**src/rtl/adc_capture_pkg.sv**
```systemverilog
// adc_capture_pkg: shared types, frame timing constants and packing helpers
// for the adc_capture acquisition engine and its SPI shifter.
package adc_capture_pkg;

  typedef enum logic [1:0] {
    ST_IDLE  = 2'd0,
    ST_ARMED = 2'd1,
    ST_RUN   = 2'd2
  } state_e;

  localparam int FRAME_CYCLES  = 320;  // clocks per conversion frame
  localparam int CONVST_CYCLES = 4;    // CONVST high pulse width
  localparam int SPI_START     = 264;  // frame cycle of the first SCK bit
  localparam int SCK_DIV       = 4;    // clocks per SCK period
  localparam int WR_CYCLE      = 313;  // RAM write cycle in odd frames
  localparam int CFG_W         = 6;    // ADC config word width
  localparam int SAMPLE_W      = 12;   // ADC sample width
  localparam int CYC_W         = 9;    // frame cycle counter width

  typedef logic [CYC_W-1:0] cyc_t;

  localparam cyc_t CYC_LAST    = cyc_t'(FRAME_CYCLES - 1);
  localparam cyc_t CYC_CONVST  = cyc_t'(CONVST_CYCLES);
  // The shifter is kicked one cycle early so its registered pins show bit 0 at SPI_START.
  localparam cyc_t CYC_SPI_PRE = cyc_t'(SPI_START - 1);
  localparam cyc_t CYC_WR      = cyc_t'(WR_CYCLE);

  // Odd-frame sample in the upper half, even-frame sample in the lower half.
  function automatic logic [31:0] pack_pair(input logic [SAMPLE_W-1:0] hi,
                                            input logic [SAMPLE_W-1:0] lo);
    return {4'b0000, hi, 4'b0000, lo};
  endfunction

  // Independent modulo-2^16 add of each half.
  function automatic logic [31:0] add_halves(input logic [31:0] a, input logic [31:0] b);
    return {a[31:16] + b[31:16], a[15:0] + b[15:0]};
  endfunction

endpackage

```
**src/rtl/adc_capture_spi.sv**
```systemverilog
// adc_capture_spi: 12-bit SPI shifter. A start pulse latches the 6-bit config
// and, from the next cycle, runs 12 SCK periods (2 clocks low, 2 high) sending
// the config MSB first on sdi (zeros afterwards) and sampling sdo on each SCK
// rising edge. done pulses for one clock with the complete sample.
// Ports: clk, rst_n (async, active low), start, abort (clears a transfer in
// flight), cfg[5:0], sdo in; sck, sdi, sample[11:0], done out (all registered).
module adc_capture_spi
  import adc_capture_pkg::*;
(
  input  logic                clk,
  input  logic                rst_n,
  input  logic                start,
  input  logic                abort,
  input  logic [CFG_W-1:0]    cfg,
  input  logic                sdo,
  output logic                sck,
  output logic                sdi,
  output logic [SAMPLE_W-1:0] sample,
  output logic                done
);

  localparam logic [1:0] PH_RISE  = 2'(SCK_DIV / 2 - 1);  // closing edge raises sck
  localparam logic [1:0] PH_LAST  = 2'(SCK_DIV - 1);
  localparam logic [3:0] BIT_LAST = 4'(SAMPLE_W - 1);

  logic                active_q, active_d;
  logic [3:0]          bit_q, bit_d;
  logic [1:0]          phase_q, phase_d;
  logic [CFG_W-1:0]    cfg_q, cfg_d;
  logic [SAMPLE_W-1:0] shift_q, shift_d;
  logic                sck_q, sck_d;
  logic                sdi_q, sdi_d;
  logic                done_q, done_d;

  // Next-state logic of the bit/phase sequencer and shift registers.
  always_comb begin
    active_d = active_q;
    bit_d    = bit_q;
    phase_d  = phase_q;
    cfg_d    = cfg_q;
    shift_d  = shift_q;
    sck_d    = sck_q;
    sdi_d    = sdi_q;
    done_d   = 1'b0;
    if (abort) begin
      active_d = 1'b0;
      bit_d    = 4'd0;
      phase_d  = 2'd0;
      cfg_d    = {CFG_W{1'b0}};
      shift_d  = {SAMPLE_W{1'b0}};
      sck_d    = 1'b0;
      sdi_d    = 1'b0;
    end else if (start) begin
      active_d = 1'b1;
      bit_d    = 4'd0;
      phase_d  = 2'd0;
      sdi_d    = cfg[CFG_W-1];
      cfg_d    = {cfg[CFG_W-2:0], 1'b0};
      shift_d  = {SAMPLE_W{1'b0}};
      sck_d    = 1'b0;
    end else if (active_q) begin
      phase_d = phase_q + 2'd1;
      if (phase_q == PH_RISE) begin
        sck_d   = 1'b1;
        shift_d = {shift_q[SAMPLE_W-2:0], sdo};
      end else if (phase_q == PH_LAST) begin
        sck_d   = 1'b0;
        phase_d = 2'd0;
        if (bit_q == BIT_LAST) begin
          active_d = 1'b0;
          sdi_d    = 1'b0;
          done_d   = 1'b1;
        end else begin
          bit_d = bit_q + 4'd1;
          // Config shifts out MSB first; the zero fill yields sdi=0 after six bits.
          sdi_d = cfg_q[CFG_W-1];
          cfg_d = {cfg_q[CFG_W-2:0], 1'b0};
        end
      end else begin
        sck_d = sck_q;
      end
    end else begin
      active_d = 1'b0;
    end
  end

  // Shifter state registers.
  always_ff @(posedge clk or negedge rst_n) begin
    if (!rst_n) begin
      active_q <= 1'b0;
      bit_q    <= 4'd0;
      phase_q  <= 2'd0;
      cfg_q    <= {CFG_W{1'b0}};
      shift_q  <= {SAMPLE_W{1'b0}};
      sck_q    <= 1'b0;
      sdi_q    <= 1'b0;
      done_q   <= 1'b0;
    end else begin
      active_q <= active_d;
      bit_q    <= bit_d;
      phase_q  <= phase_d;
      cfg_q    <= cfg_d;
      shift_q  <= shift_d;
      sck_q    <= sck_d;
      sdi_q    <= sdi_d;
      done_q   <= done_d;
    end
  end

  assign sck    = sck_q;
  assign sdi    = sdi_q;
  assign sample = shift_q;
  assign done   = done_q;

endmodule

```
**src/rtl/adc_capture.sv**
```systemverilog
// adc_capture: free-running acquisition engine for an LTC2308-style SPI ADC.
// One conversion per 320-clock frame; even/odd frames alternate two 6-bit
// configs, and each even/odd sample pair is packed into one 32-bit RAM word.
// Ports: clk, rst_n (async, active low); ADC pins adc_convst/adc_sck/adc_sdi
// out, adc_sdo in; RAM port adc_ram_addr/adc_ram_we/adc_ram_wr_data out,
// adc_ram_rd_data in; host controls adc_config_odd/even (bits[5:0] used),
// adc_start (high = arm/abort, falling edge = run), adc_sequence_one.
// Build option: define ADC_ACCUM_EN to add the packed word to adc_ram_rd_data
// per 16-bit half (averaging over repeated passes); otherwise rd_data is unused.
module adc_capture
  import adc_capture_pkg::*;
#(
  parameter int ADDR_W = 12
) (
  input  logic              clk,
  input  logic              rst_n,
  output logic              adc_convst,
  output logic              adc_sck,
  output logic              adc_sdi,
  input  logic              adc_sdo,
  output logic [ADDR_W-1:0] adc_ram_addr,
  input  logic [31:0]       adc_ram_rd_data,
  output logic              adc_ram_we,
  output logic [31:0]       adc_ram_wr_data,
  input  logic [31:0]       adc_config_odd,
  input  logic [31:0]       adc_config_even,
  input  logic              adc_start,
  input  logic              adc_sequence_one
);

  state_e              state_q, state_d;
  cyc_t                cyc_q, cyc_d;
  logic                odd_q, odd_d;
  logic [ADDR_W-1:0]   addr_q, addr_d;
  logic                seq_one_q, seq_one_d;
  logic [SAMPLE_W-1:0] even_q, even_d;
  logic                convst_q, convst_d;
  logic                we_q, we_d;
  logic [31:0]         wr_data_q, wr_data_d;

  logic                spi_start_s, spi_abort_s, spi_done_s;
  logic                spi_sck_s, spi_sdi_s;
  logic [SAMPLE_W-1:0] spi_sample_s;
  logic [CFG_W-1:0]    cfg_s;
  logic [31:0]         packed_s, merged_s;
  logic                unused_s;

  // The ADC applies a config to the following conversion, so each frame sends the other parity's word.
  assign cfg_s    = odd_q ? adc_config_even[CFG_W-1:0] : adc_config_odd[CFG_W-1:0];
  assign packed_s = pack_pair(spi_sample_s, even_q);
`ifdef ADC_ACCUM_EN
  assign merged_s = add_halves(adc_ram_rd_data, packed_s);
  assign unused_s = ^{adc_config_odd[31:CFG_W], adc_config_even[31:CFG_W]};
`else
  assign merged_s = packed_s;
  assign unused_s = ^{adc_config_odd[31:CFG_W], adc_config_even[31:CFG_W], adc_ram_rd_data};
`endif

  // Sequencer: IDLE/ARMED/RUN, frame cycle counter, parity, address and write strobe.
  always_comb begin
    state_d     = state_q;
    cyc_d       = cyc_q;
    odd_d       = odd_q;
    addr_d      = addr_q;
    seq_one_d   = seq_one_q;
    even_d      = even_q;
    we_d        = 1'b0;
    wr_data_d   = 32'h0000_0000;
    spi_start_s = 1'b0;
    case (state_q)
      ST_IDLE: begin
        cyc_d  = cyc_t'(0);
        odd_d  = 1'b0;
        addr_d = {ADDR_W{1'b0}};
        if (adc_start) begin
          state_d = ST_ARMED;
        end else begin
          state_d = ST_IDLE;
        end
      end
      ST_ARMED: begin
        cyc_d     = cyc_t'(0);
        odd_d     = 1'b0;
        addr_d    = {ADDR_W{1'b0}};
        even_d    = {SAMPLE_W{1'b0}};
        seq_one_d = adc_sequence_one;
        if (!adc_start) begin
          state_d = ST_RUN;
        end else begin
          state_d = ST_ARMED;
        end
      end
      ST_RUN: begin
        if (adc_start) begin
          // Abort: anything gathered in the current frame pair is dropped.
          state_d = ST_ARMED;
          cyc_d   = cyc_t'(0);
          odd_d   = 1'b0;
          addr_d  = {ADDR_W{1'b0}};
        end else begin
          if (cyc_q == CYC_LAST) begin
            cyc_d = cyc_t'(0);
            odd_d = ~odd_q;
          end else begin
            cyc_d = cyc_q + cyc_t'(1);
          end
          spi_start_s = (cyc_q == CYC_SPI_PRE);
          if (spi_done_s) begin
            if (odd_q) begin
              we_d      = 1'b1;
              wr_data_d = merged_s;
            end else begin
              even_d = spi_sample_s;
            end
          end else begin
            even_d = even_q;
          end
          // The write is visible at CYC_WR; the address moves on one cycle later.
          if ((cyc_q == CYC_WR) && odd_q) begin
            if ((addr_q == {ADDR_W{1'b1}}) && seq_one_q) begin
              state_d = ST_IDLE;
              addr_d  = {ADDR_W{1'b0}};
              cyc_d   = cyc_t'(0);
              odd_d   = 1'b0;
            end else begin
              addr_d = addr_q + ADDR_W'(1);
            end
          end else begin
            addr_d = addr_q;
          end
        end
      end
      default: begin
        state_d = ST_IDLE;
        cyc_d   = cyc_t'(0);
        odd_d   = 1'b0;
        addr_d  = {ADDR_W{1'b0}};
      end
    endcase
    convst_d    = (state_d == ST_RUN) && (cyc_d < CYC_CONVST);
    spi_abort_s = (state_d != ST_RUN);
  end

  // Sequencer and output registers.
  always_ff @(posedge clk or negedge rst_n) begin
    if (!rst_n) begin
      state_q   <= ST_IDLE;
      cyc_q     <= cyc_t'(0);
      odd_q     <= 1'b0;
      addr_q    <= {ADDR_W{1'b0}};
      seq_one_q <= 1'b0;
      even_q    <= {SAMPLE_W{1'b0}};
      convst_q  <= 1'b0;
      we_q      <= 1'b0;
      wr_data_q <= 32'h0000_0000;
    end else begin
      state_q   <= state_d;
      cyc_q     <= cyc_d;
      odd_q     <= odd_d;
      addr_q    <= addr_d;
      seq_one_q <= seq_one_d;
      even_q    <= even_d;
      convst_q  <= convst_d;
      we_q      <= we_d;
      wr_data_q <= wr_data_d;
    end
  end

  adc_capture_spi u_spi (
    .clk    (clk),
    .rst_n  (rst_n),
    .start  (spi_start_s),
    .abort  (spi_abort_s),
    .cfg    (cfg_s),
    .sdo    (adc_sdo),
    .sck    (spi_sck_s),
    .sdi    (spi_sdi_s),
    .sample (spi_sample_s),
    .done   (spi_done_s)
  );

  assign adc_convst      = convst_q;
  assign adc_sck         = spi_sck_s;
  assign adc_sdi         = spi_sdi_s;
  assign adc_ram_addr    = addr_q;
  assign adc_ram_we      = we_q;
  assign adc_ram_wr_data = wr_data_q;

endmodule

```
**config.mk**
```make
export PLATFORM = ihp-sg13g2
export DESIGN_NAME = adc_capture
export DESIGN_NICKNAME = d
export VERILOG_FILES = /design/src/rtl/adc_capture_pkg.sv /design/src/rtl/adc_capture_spi.sv /design/src/rtl/adc_capture.sv
export SDC_FILE = /design/constraint.sdc
export NUM_CORES = 1
export LEC_CHECK = 0
export BUFFER_PORTS_ARGS = -buffer_cell sg13g2_buf_2
export CAP_MARGIN = 30
export CORE_MARGIN = 17
export CORE_UTILIZATION = 50
export DETAILED_ROUTE_END_ITERATION = 6
export GPL_ROUTABILITY_DRIVEN = 0
export PLACE_DENSITY = 0.81
export SETUP_SLACK_MARGIN = 0.2
export SYNTH_ARGS = -nofsm -noshare
export SYNTH_HDL_FRONTEND = slang
export SYNTH_SLANG_ARGS = --single-unit
```
**constraint.sdc**
```tcl
create_clock -name clk -period 1.34 [get_ports clk]
set_input_delay 0.134 -clock clk [delete_from_list [all_inputs] [get_ports clk]]
set_output_delay 0.134 -clock clk [all_outputs]
set_load 0.02 [all_outputs]
```
==> results of run 1 <==
flip-flops by register name, indices dropped and copies added, names as in the netlist, 2 cells and up:
| name | cells |
|---|---|
| u_spi.phase_q | 2 |
| u_spi.cfg_q | 5 |
| adc_ram_wr_data | 24 |
| adc_ram_addr | 12 |
| even_q | 12 |
| u_spi.bit_q | 4 |
| state_q | 2 |
| cyc_q | 9 |
| u_spi.sample | 12 |
logic make-up after synthesis:
| kind of cell | count (synthesis) |
|---|---|
| muxes | 12 |
| other | 1 |
| AOI/OAI and AO/OA | 52 |
| and+or+nand+nor | 173 |
| xor gates and xnor gates | 22 |
| buffers and inverters | 44 |
| DFF | 90 |
layout by cell type, fill, tap and decap left out, types with 15 or more instances in the layout:
master,n
dfrbpq_1,78
buf_1,76
buf_2,68
nand2_1,40
nor2_1,34
o21ai_1,30
and2_1,28
inv_1,23
buf_8,22
xor2_1,16
nand3_1,15
Yosys cell counts, drive strengths merged:
cell,instances
or3,2
nor2b,3
nand2,43
nand4,9
nor4,4
or2,1
xnor2,6
nor2,42
inv,18
xor2,16
mux2,12
a221oi,2
and2,28
buf,26
and3,5
nand2b,7
o21ai,30
and4,4
dfrbpq,90
tielo,1
nor3,10
a21oi,20
nand3,15
what timing repair did:
item / in CTS / in global routing
hold endpoints to repair: 3 / 0
resized for setup: 19 / 42
pin swaps: 13 / 22
setup endpoints to repair: 68 / 76
hold buffers: 3 / 0
setup buffers: 14 / 20
power breakdown:
group          internal, mW  switching [mW]
Combinational        0.0682          0.0996
Clock                 0.989           0.678
Sequential             3.64         0.00525
worst max-delay path by stage:
stage	to	slack, ps	cells after the start
2_1_floorplan	adc_convst	200	5
6_report	u_spi.cfg_q[1]	130	6
3_3_place_gp	u_spi.cfg_q[1]	50	6
4_1_cts	adc_convst	170	6
3_5_place_dp	u_spi.sample[5]	10	6
5_1_grt	u_spi.cfg_q[1]	20	6
cell type report:
| class | instances | area [um^2] | area share (%) |
|---|---|---|---|
| clock inverter | 6 | 32.7 | 0.357 |
| tie | 8 | 58.1 | 0.635 |
| clock buffer | 26 | 457 | 5.00 |
| timing repair buffer | 147 | 1340 | 14.6 |
| sequential | 90 | 4430 | 48.4 |
| inverter | 18 | 103 | 1.13 |
| multi-input combinational | 259 | 2730 | 29.8 |
per-layer routing:
| layer | vias up | GRT usage, % | wire length, um |
|---|---|---|---|
| Metal3 | 92 | 10.0 | 4990 |
| Metal5 | - | 0 | 26 |
| Metal4 | 5 | 0.0380 | 470 |
| Metal1 | 1676 | - | - |
| Metal2 | 1425 | 18.4 | 7240 |
stage by stage:
step                hold slack, ps  std cells
finish                        48.3        554
CTS                           39.7        534
detailed placement             260        485
floorplan                      226        401
global placement               260        483
global route                  26.8        554
worst reg2reg max path, stage by stage (launching register included):
cell      delay (ps)
dfrbpq_2         190
nand3_1          170
nor4_2           200
nand4_1          160
nand3_1          160
buf_4            160
o21ai_1           60
==> results_dict.tcl, run 1 <==
set metrics [dict create \
    diodes 0 \
    cp_max_fo 6 \
    synth_xor_xnor_area_share_pct 4.36 \
    die_area_um2 24000 \
    final_area_um2 9150 \
    die_x_um 155 \
    netlist_instances 394 \
    min_period_ps 1210 \
    maxCapViolations 0 \
    rows 31 \
    numCtsBuffers 17 \
    drtIter0Drc 185 \
    initial_core_util_pct 51.9 \
    slowest_stage "nor4_2" \
    grt_pass1_vias 3049 \
    reg2regPathDepth 6 \
    grt_overflow 0 \
    synth_comb_area_leader "simple AND/OR/NAND/NOR gates" \
    cts_root_buf "buf_4" \
    grt_max_degree 17 \
    final_antenna_net_count 0 \
    h-tree-depth 4 \
    critPathRequiredTime_ps 1560 \
    taps 0 \
    synth.avg_cell_area_um2 18.6 \
    yosys_warnings 1 \
    grt_pass1_wl_mm 19.2 \
    drv_fanout 1 \
    tightest_slew_ps 249 \
    totalPowerFinal_mw 5.48 \
    dpl_cell_area_um2 8080 \
    status "complete, but fails checks" \
    final_nets 642 \
    worst-path-buf-inv 1 \
    timing.setup.tns_ps 0 \
    regToRegEndpoint "u_spi.cfg_q[1]" \
    cpPeakStageDelay_ps 200 \
    via_per_inst 5.77 \
    finalCritPeriodShare_pct 90.3 \
    relSlewSlack_pct 90.1 \
    dpl.hpwl_mm 8.73 \
    yosysTopAreaCell "dfrbpq_1" \
    num_io_pins 149 \
    clkSlewWorstSetupHoldPaths_ps 30 \
    place_ws_ps 10.1 \
    crit_top_cell "nand3_1" \
    finalSetupViolations 0 \
    p_leak_nw 369 \
    yosys.area.top_type_share_pct 60.2 \
    hold_viol_final 0 \
    setup_slack_ps 130 \
    startpoint "adc_ram_addr[2]" \
    drc_errors 0 \
    fin_util_pct 64.8 \
    min_path_type "input pin to asynchronous set/reset pin" \
    final_max_slew_viol_count 0 \
    crit_family "simple AND/OR/NAND/NOR gates" \
    synth_compound_area_share_pct 6.67 \
    synthSimpleGateAreaFrac_pct 20.8 \
    drt-total-wl_mm 12.7 \
    violations "fanout limit" \
    clock_path_buffers 2 \
    area_growth_syn_to_layout_pct 25.0 \
    max_clock_freq_mhz 827 \
    synth-seq-area-share_pct 60.2 \
    die_h_um 155 \
    r2r-start "adc_ram_addr[2]" \
    num_vias 3198 \
    syn-cell-area_um2 7320 \
    wire_per_inst_um 23.0 \
    synthMuxAreaShare_pct 2.97 \
    vdd_ir_drop_max_v 0.00793 \
    critPathLaunchType "flip-flop" \
    portBuffers 56 \
    antenna_found_initial 0 \
    ys_types 33 \
    finalClockSkew_ps 3.95 \
    core-area_um2 14100 \
    synth_area_leaders "dfrbpq_1 60%, nand2_1 4.2%, nor2_1 4.1%" \
    ff2ff_setup_slack_ps 130 \
    clkLatencyLatePin_ps 330 \
    worstSetupPathType "flip-flop to flip-flop" \
    grt_use_total_pct 6.87 \
    drive_above_1_share_pct 26.9 \
    p_per_area_nw_per_um2 599 \
    rsz0062_at_grt "true" \
    drt_pre_antenna_iters 4 \
    fill_cells 669 \
    cts_tree "done" \
    critical_path.cell_chain "nand3_1 > nor4_2 > nand4_1 > nand3_1 > buf_4 > o21ai_1" \
    cp.arrival_ps 1430 \
    crit_path_end_kind "flip-flop" \
    synth_seq_cells 90 \
    cts_sinks 90 \
]
(Power assumes the default switching activity.)
==> run 2: changes to the inputs <==
==> constraint.sdc (replaced) <==
create_clock -name clk -period 1.34 [get_ports clk]
set_input_delay 0.201 -clock clk [delete_from_list [all_inputs] [get_ports clk]]
set_output_delay 0.201 -clock clk [all_outputs]
set_load 0.02 [all_outputs]
==> run 2 against run 1 <==
Power is essentially flat. Sequential power about the same. Setup slack lost 18 ps. Clock skew increased by 8.6 ps. Wire length grew 2.9%. Largest cell class unchanged. The flow still finishes with violations (fanout limit).
==> results_dict.tcl, run 2 (synthesis results as in run 1) <==
set metrics [dict create \
    taps 0 \
    via_per_inst 5.85 \
    drv_fanout 1 \
    numCtsBuffers 17 \
    clkLatencyLatePin_ps 340 \
    clkSlewWorstSetupHoldPaths_ps 40 \
    grt_overflow 0 \
    antenna_found_initial 0 \
    drive_above_1_share_pct 28.6 \
    initial_core_util_pct 51.9 \
    critical_path.cell_chain "nand4_1 > buf_1 > nor4_2 > nand3_1 > buf_1 > buf_1 > buf_2 > nand2_2 > nor2_1" \
    die_x_um 155 \
    p_leak_nw 370 \
    clock_path_buffers 2 \
    rsz0062_at_grt "true" \
    worstSetupPathType "flip-flop to flip-flop" \
    violations "fanout limit" \
    final_nets 647 \
    final_common_cell "dfrbpq_1" \
    finalCritPeriodShare_pct 91.6 \
    area_growth_syn_to_layout_pct 26.0 \
    die_area_um2 24000 \
    place_ws_ps 19.3 \
    ctsHoldBuffers 0 \
    drtIter0Drc 308 \
    crit_top_cell "buf_1" \
    portBuffers 56 \
    finalClockSkew_ps 12.6 \
    reg2regPathDepth 9 \
    dpl_cell_area_um2 8050 \
    slowest_stage "dfrbpq_1" \
    grt_pass1_wl_mm 20.3 \
    totalPowerFinal_mw 5.48 \
    fill_cells 642 \
    hold_viol_final 0 \
    relSlewSlack_pct 89.9 \
    maxCapViolations 0 \
    final_antenna_net_count 0 \
    multi_input_area_um2 2740 \
    cts_root_buf "buf_4" \
    die_h_um 155 \
    hold_ws_ps 48.3 \
    h-tree-depth 4 \
    startpoint "adc_ram_addr[4]" \
    regToRegEndpoint "cyc_q[3]" \
    cpPeakStageDelay_ps 230 \
    vdd_ir_drop_max_v 0.00672 \
    core-area_um2 14100 \
    min_period_ps 1230 \
    diodes 0 \
    ff2ff_setup_slack_ps 110 \
    final_area_um2 9220 \
    rows 31 \
    cts_tree "done" \
    finalSetupViolations 0 \
    hold-path-cell-count 3 \
    final_max_slew_viol_count 0 \
    drc_errors 0 \
    grt_max_degree 17 \
    num_io_pins 149 \
    drt_pre_antenna_iters 5 \
    critPathRequiredTime_ps 1560 \
    cts_sinks 90 \
    dpl.hpwl_mm 8.95 \
    num_vias 3269 \
    min_path_type "input pin to flip-flop" \
    max_clock_freq_mhz 815 \
    tightest_slew_ps 253 \
    cp_max_fo 5 \
    grt_pass1_vias 3179 \
    p_per_area_nw_per_um2 594 \
    cp.arrival_ps 1450 \
    setup_slack_ps 113 \
    status "complete, but fails checks" \
    seq_area_um2 4430 \
    r2r-start "adc_ram_addr[4]" \
    largest_reg_flops 24 \
    wire_per_inst_um 23.4 \
    crit_path_end_kind "flip-flop" \
    critPathCapture "cyc_q[3]" \
    drt-total-wl_mm 13.1 \
    grt_use_total_pct 7.34 \
    critPathLaunchType "flip-flop" \
    final_cell_mix "77 x dfrbpq_1, 76 x buf_1, 72 x buf_2" \
]
==> run 2: power by group <==
| group | internal, mW | switching, mW |
|---|---|---|
| registers | 3.65 | 0.00516 |
| clock network | 0.990 | 0.679 |
| logic | 0.0610 | 0.0979 |
| total | 4.70 | 0.782 |
==> run 2: critical path: cells and delay by family, from the launching register on <==
kind / cells / cell delay [ps]
buf+inv: 4 / 360
flops: 1 / 230
simple gates: 5 / 500
==> run 2: timing repair <==
action,in CTS,in global routing
pin swaps,14,33
endpoints found under the setup margin,68,75
gates resized for setup,23,48
setup buffers,26,19
endpoints found under the hold margin,0,0
==> run 2: worst min-delay path by stage <==
stage / from / endpoint / slack, ps
floorplan: even_q[0] / adc_ram_wr_data[0] / 250
global placement: even_q[10] / adc_ram_wr_data[10] / 260
detailed placement: even_q[9] / adc_ram_wr_data[9] / 260
CTS: adc_start / state_q[0] / 40
global route: adc_sdo / u_spi.sample[0] / 20
finish: adc_start / state_q[0] / 50
==> run 2: per-stage QoR <==
step	util [%]	TNS (ps)	std cells
3_5_place_dp	57.0	0	482
3_3_place_gp	56.9	0	481
6_report	65.3	0	559
2_1_floorplan	-	0	401
4_1_cts	62.6	0	540
5_1_grt	65.3	-16.7	559
==> run 2: per-layer routing <==
layer / up-vias / GRT usage, % / wire, um
Metal5: - / 0 / 0
Metal4: 0 / 0.418 / 801
Metal3: 135 / 10.1 / 5130
Metal2: 1442 / 20.0 / 7160
Metal1: 1692 / - / -
==> run 2: layout make-up <==
class | count | area share, %
multi-input combinational | 259 | 29.7
sequential | 90 | 48.1
inverter | 18 | 1.12
clock inverter | 6 | 0.354
clock buffer | 26 | 4.96
timing repair buffer | 152 | 15.2
tie | 8 | 0.629
==> run 3: changes to the inputs <==
--- a/config.mk
+++ b/config.mk
@@ -7,6 +7,7 @@
 export LEC_CHECK = 0
 export BUFFER_PORTS_ARGS = -buffer_cell sg13g2_buf_2
 export CAP_MARGIN = 30
+export CORE_ASPECT_RATIO = 1.1
 export CORE_MARGIN = 17
 export CORE_UTILIZATION = 50
 export DETAILED_ROUTE_END_ITERATION = 6
@@ -15,4 +16,5 @@
 export SETUP_SLACK_MARGIN = 0.2
 export SYNTH_ARGS = -nofsm -noshare
 export SYNTH_HDL_FRONTEND = slang
+export SYNTH_HIERARCHICAL = 1
 export SYNTH_SLANG_ARGS = --single-unit
==> run 3 against run 2 <==
The run ends with fanout limit, setup timing unresolved. Final area shrank 1.3%. Sequential power is essentially flat. Clock power is essentially flat. Register-to-register slack lost 290 ps. Power grew 0.43%. Combinational power grew 19%. Critical endpoint is now u_spi/sample[9]. Largest power group unchanged.
==> results_dict.tcl, run 3 <==
set metrics [dict create \
    antenna_found_initial 0 \
    grt_pass1_wl_mm 21.0 \
    hold_ws_ps 58.1 \
    rsz0062_at_grt "true" \
    via_per_inst 5.99 \
    finalSetupViolations 14 \
    drtIter0Drc 272 \
    tightest_slew_ps 290 \
    diodes 0 \
    die_x_um 149 \
    die_h_um 161 \
    clock_path_buffers 2 \
    totalPowerFinal_mw 5.50 \
    taps 0 \
    finalClockSkew_ps 9.24 \
    drv_fanout 1 \
    cts_sinks 90 \
    wire_per_inst_um 23.7 \
    violations "fanout limit, setup timing" \
    max_clock_freq_mhz 660 \
    synth_seq_cells 90 \
    critPathRequiredTime_ps 1560 \
    hold_viol_final 0 \
    grt_pass1_vias 3342 \
    syn-cell-area_um2 7290 \
    finalNonFillerCells 558 \
    grt_use_total_pct 7.61 \
    largest_reg_flops 24 \
    drt-total-wl_mm 13.2 \
    p_per_area_nw_per_um2 604 \
    cts_root_buf "buf_4" \
    numCtsBuffers 17 \
    dp_cells 493 \
    cp_max_fo 4 \
    final_common_cell "buf_1" \
    h-tree-depth 4 \
    grt_overflow 0 \
    initial_core_util_pct 52.5 \
    yosysTopAreaCell "dfrbpq_1" \
    rows 32 \
    netlist_instances 381 \
    cts_tree "done" \
    final_max_slew_viol_count 0 \
    critPathLaunchType "flip-flop" \
    portBuffers 56 \
    yosysMostFrequentCell "dfrbpq_1" \
    ys_types 37 \
    num_vias 3343 \
    worstSetupPathType "flip-flop to flip-flop" \
    finalCritPeriodShare_pct 113 \
    vdd_ir_drop_max_v 0.0114 \
    min_path_type "input pin to flip-flop" \
    core-area_um2 13900 \
    final_antenna_net_count 0 \
    drc_errors 0 \
    maxCapViolations 0 \
    ctsHoldBuffers 0 \
    dpl.hpwl_mm 9.39 \
    drt_pre_antenna_iters 4 \
    setup_slack_ps -175 \
    die_area_um2 24000 \
    status "complete, but fails checks" \
    grt_max_degree 17 \
    clkSlewWorstSetupHoldPaths_ps 40 \
    clkLatencyLatePin_ps 340 \
    num_io_pins 149 \
    fin_util_pct 65.6 \
    synth-seq-area-share_pct 60.5 \
    relSlewSlack_pct 88.4 \
    place_ws_ps -90.9 \
    fill_cells 656 \
    yosys_warnings 4 \
    min_period_ps 1520 \
    yosys.area.top_type_share_pct 60.5 \
    drive_above_1_share_pct 25.3 \
    final_nets 646 \
    cp.arrival_ps 1740 \
    p_leak_nw 358 \
    area_growth_syn_to_layout_pct 24.9 \
    synth_common_cells "90 x dfrbpq_1, 32 x nor2_1, 31 x inv_1" \
    crit_path_end_kind "flip-flop" \
    final_cell_mix "91 x buf_1, 83 x dfrbpq_1, 71 x buf_2" \
    synth_ff_type "dfrbpq_1" \
    synth_area_leaders "dfrbpq_1 61%, a22oi_1 3.9%, and2_1 3.6%" \
    synth.avg_cell_area_um2 19.1 \
]
==> run 3: changes by cell type after synthesis, moves of 6 or more <==
cell and delta:
nand3_1 -6, o21ai_1 -14, inv_1 +14, nor2_1 -9, a22oi_1 +26, nand2_1 -29
==> run 3: power breakdown <==
group / total, mW / internal (mW) / switching [mW]
Sequential: 3.65 / 3.64 / 0.00631
Clock: 1.66 / 0.989 / 0.675
Combinational: 0.189 / 0.0782 / 0.111
Total: 5.50 / 4.71 / 0.792
==> run 3: path summary, 6_finish.rpt <==
| check | endpoint | from | slack (ps) | cells past startpoint |
|---|---|---|---|---|
| worst min-delay path | state_q[1] | adc_start | 60 | 2 |
| worst max register to register | u_spi/sample[9] | adc_ram_addr[0] | -180 | 10 |
| min in group asynchronous | adc_ram_addr[1] | rst_n | 90 | 1 |
| worst max-delay path | u_spi/sample[9] | adc_ram_addr[0] | -180 | 10 |
| max in group asynchronous | cyc_q[2] | rst_n | 780 | 3 |
| worst min register to register | adc_ram_wr_data[0] | even_q[0] | 270 | 1 |
==> run 3: cells by family (layout without fill, tap and decap cells) <==
group	count (synthesis)	in the layout	share of synthesized area [%]
compound gates	72	72	10.3
xor+xnor	15	15	2.99
buf+inv	56	226	6.30
flops	90	90	60.5
mux	7	7	1.74
other cells	1	8	0.0996
simple gates	140	140	18.0
==> run 3: timing repair <==
action / CTS / global route
gates cloned: 0 / 0
gates resized for setup: 15 / 36
pin swaps: 11 / 27
endpoints found under the setup margin: 63 / 77
setup buffers: 22 / 11
hold endpoints to repair: 0 / 0
==> run 3: final cells by class <==
type | instances | area [um^2] | share of cell area, %
multi-input cells | 234 | 2530 | 27.7
inverters | 31 | 169 | 1.85
clock buffers | 26 | 457 | 5.02
repair buffers | 163 | 1440 | 15.8
clock inverters | 6 | 32.7 | 0.359
tie cells | 8 | 58.1 | 0.638
flip-flops and latches | 90 | 4420 | 48.6
==> run 3: routing by layer <==
| layer | vias up | wire (um) | GRT usage [%] |
|---|---|---|---|
| Metal1 | 1709 | - | - |
| Metal3 | 107 | 5110 | 10.6 |
| Metal4 | 0 | 590 | 0.318 |
| Metal2 | 1527 | 7540 | 20.6 |
| Metal5 | - | 0 | 0 |
==> run 3: per-stage QoR <==
stage | setup TNS (ps) | instance area, um^2
4_1_cts | -460 | 8840
3_3_place_gp | -331 | 8140
2_1_floorplan | -1520 | 7370
3_5_place_dp | -451 | 8140
5_1_grt | -3050 | 9100
6_report | -1570 | 9100
==> run 3: worst max-delay path, stage by stage (launching register included) <==
cell	delay (ps)
dfrbpq_2	190
nand4_1	170
nor2_2	110
nand4_1	210
a21oi_2	120
or2_1	120
or2_1	120
nor2_2	80
buf_8	100
a22oi_1	140
inv_1	60
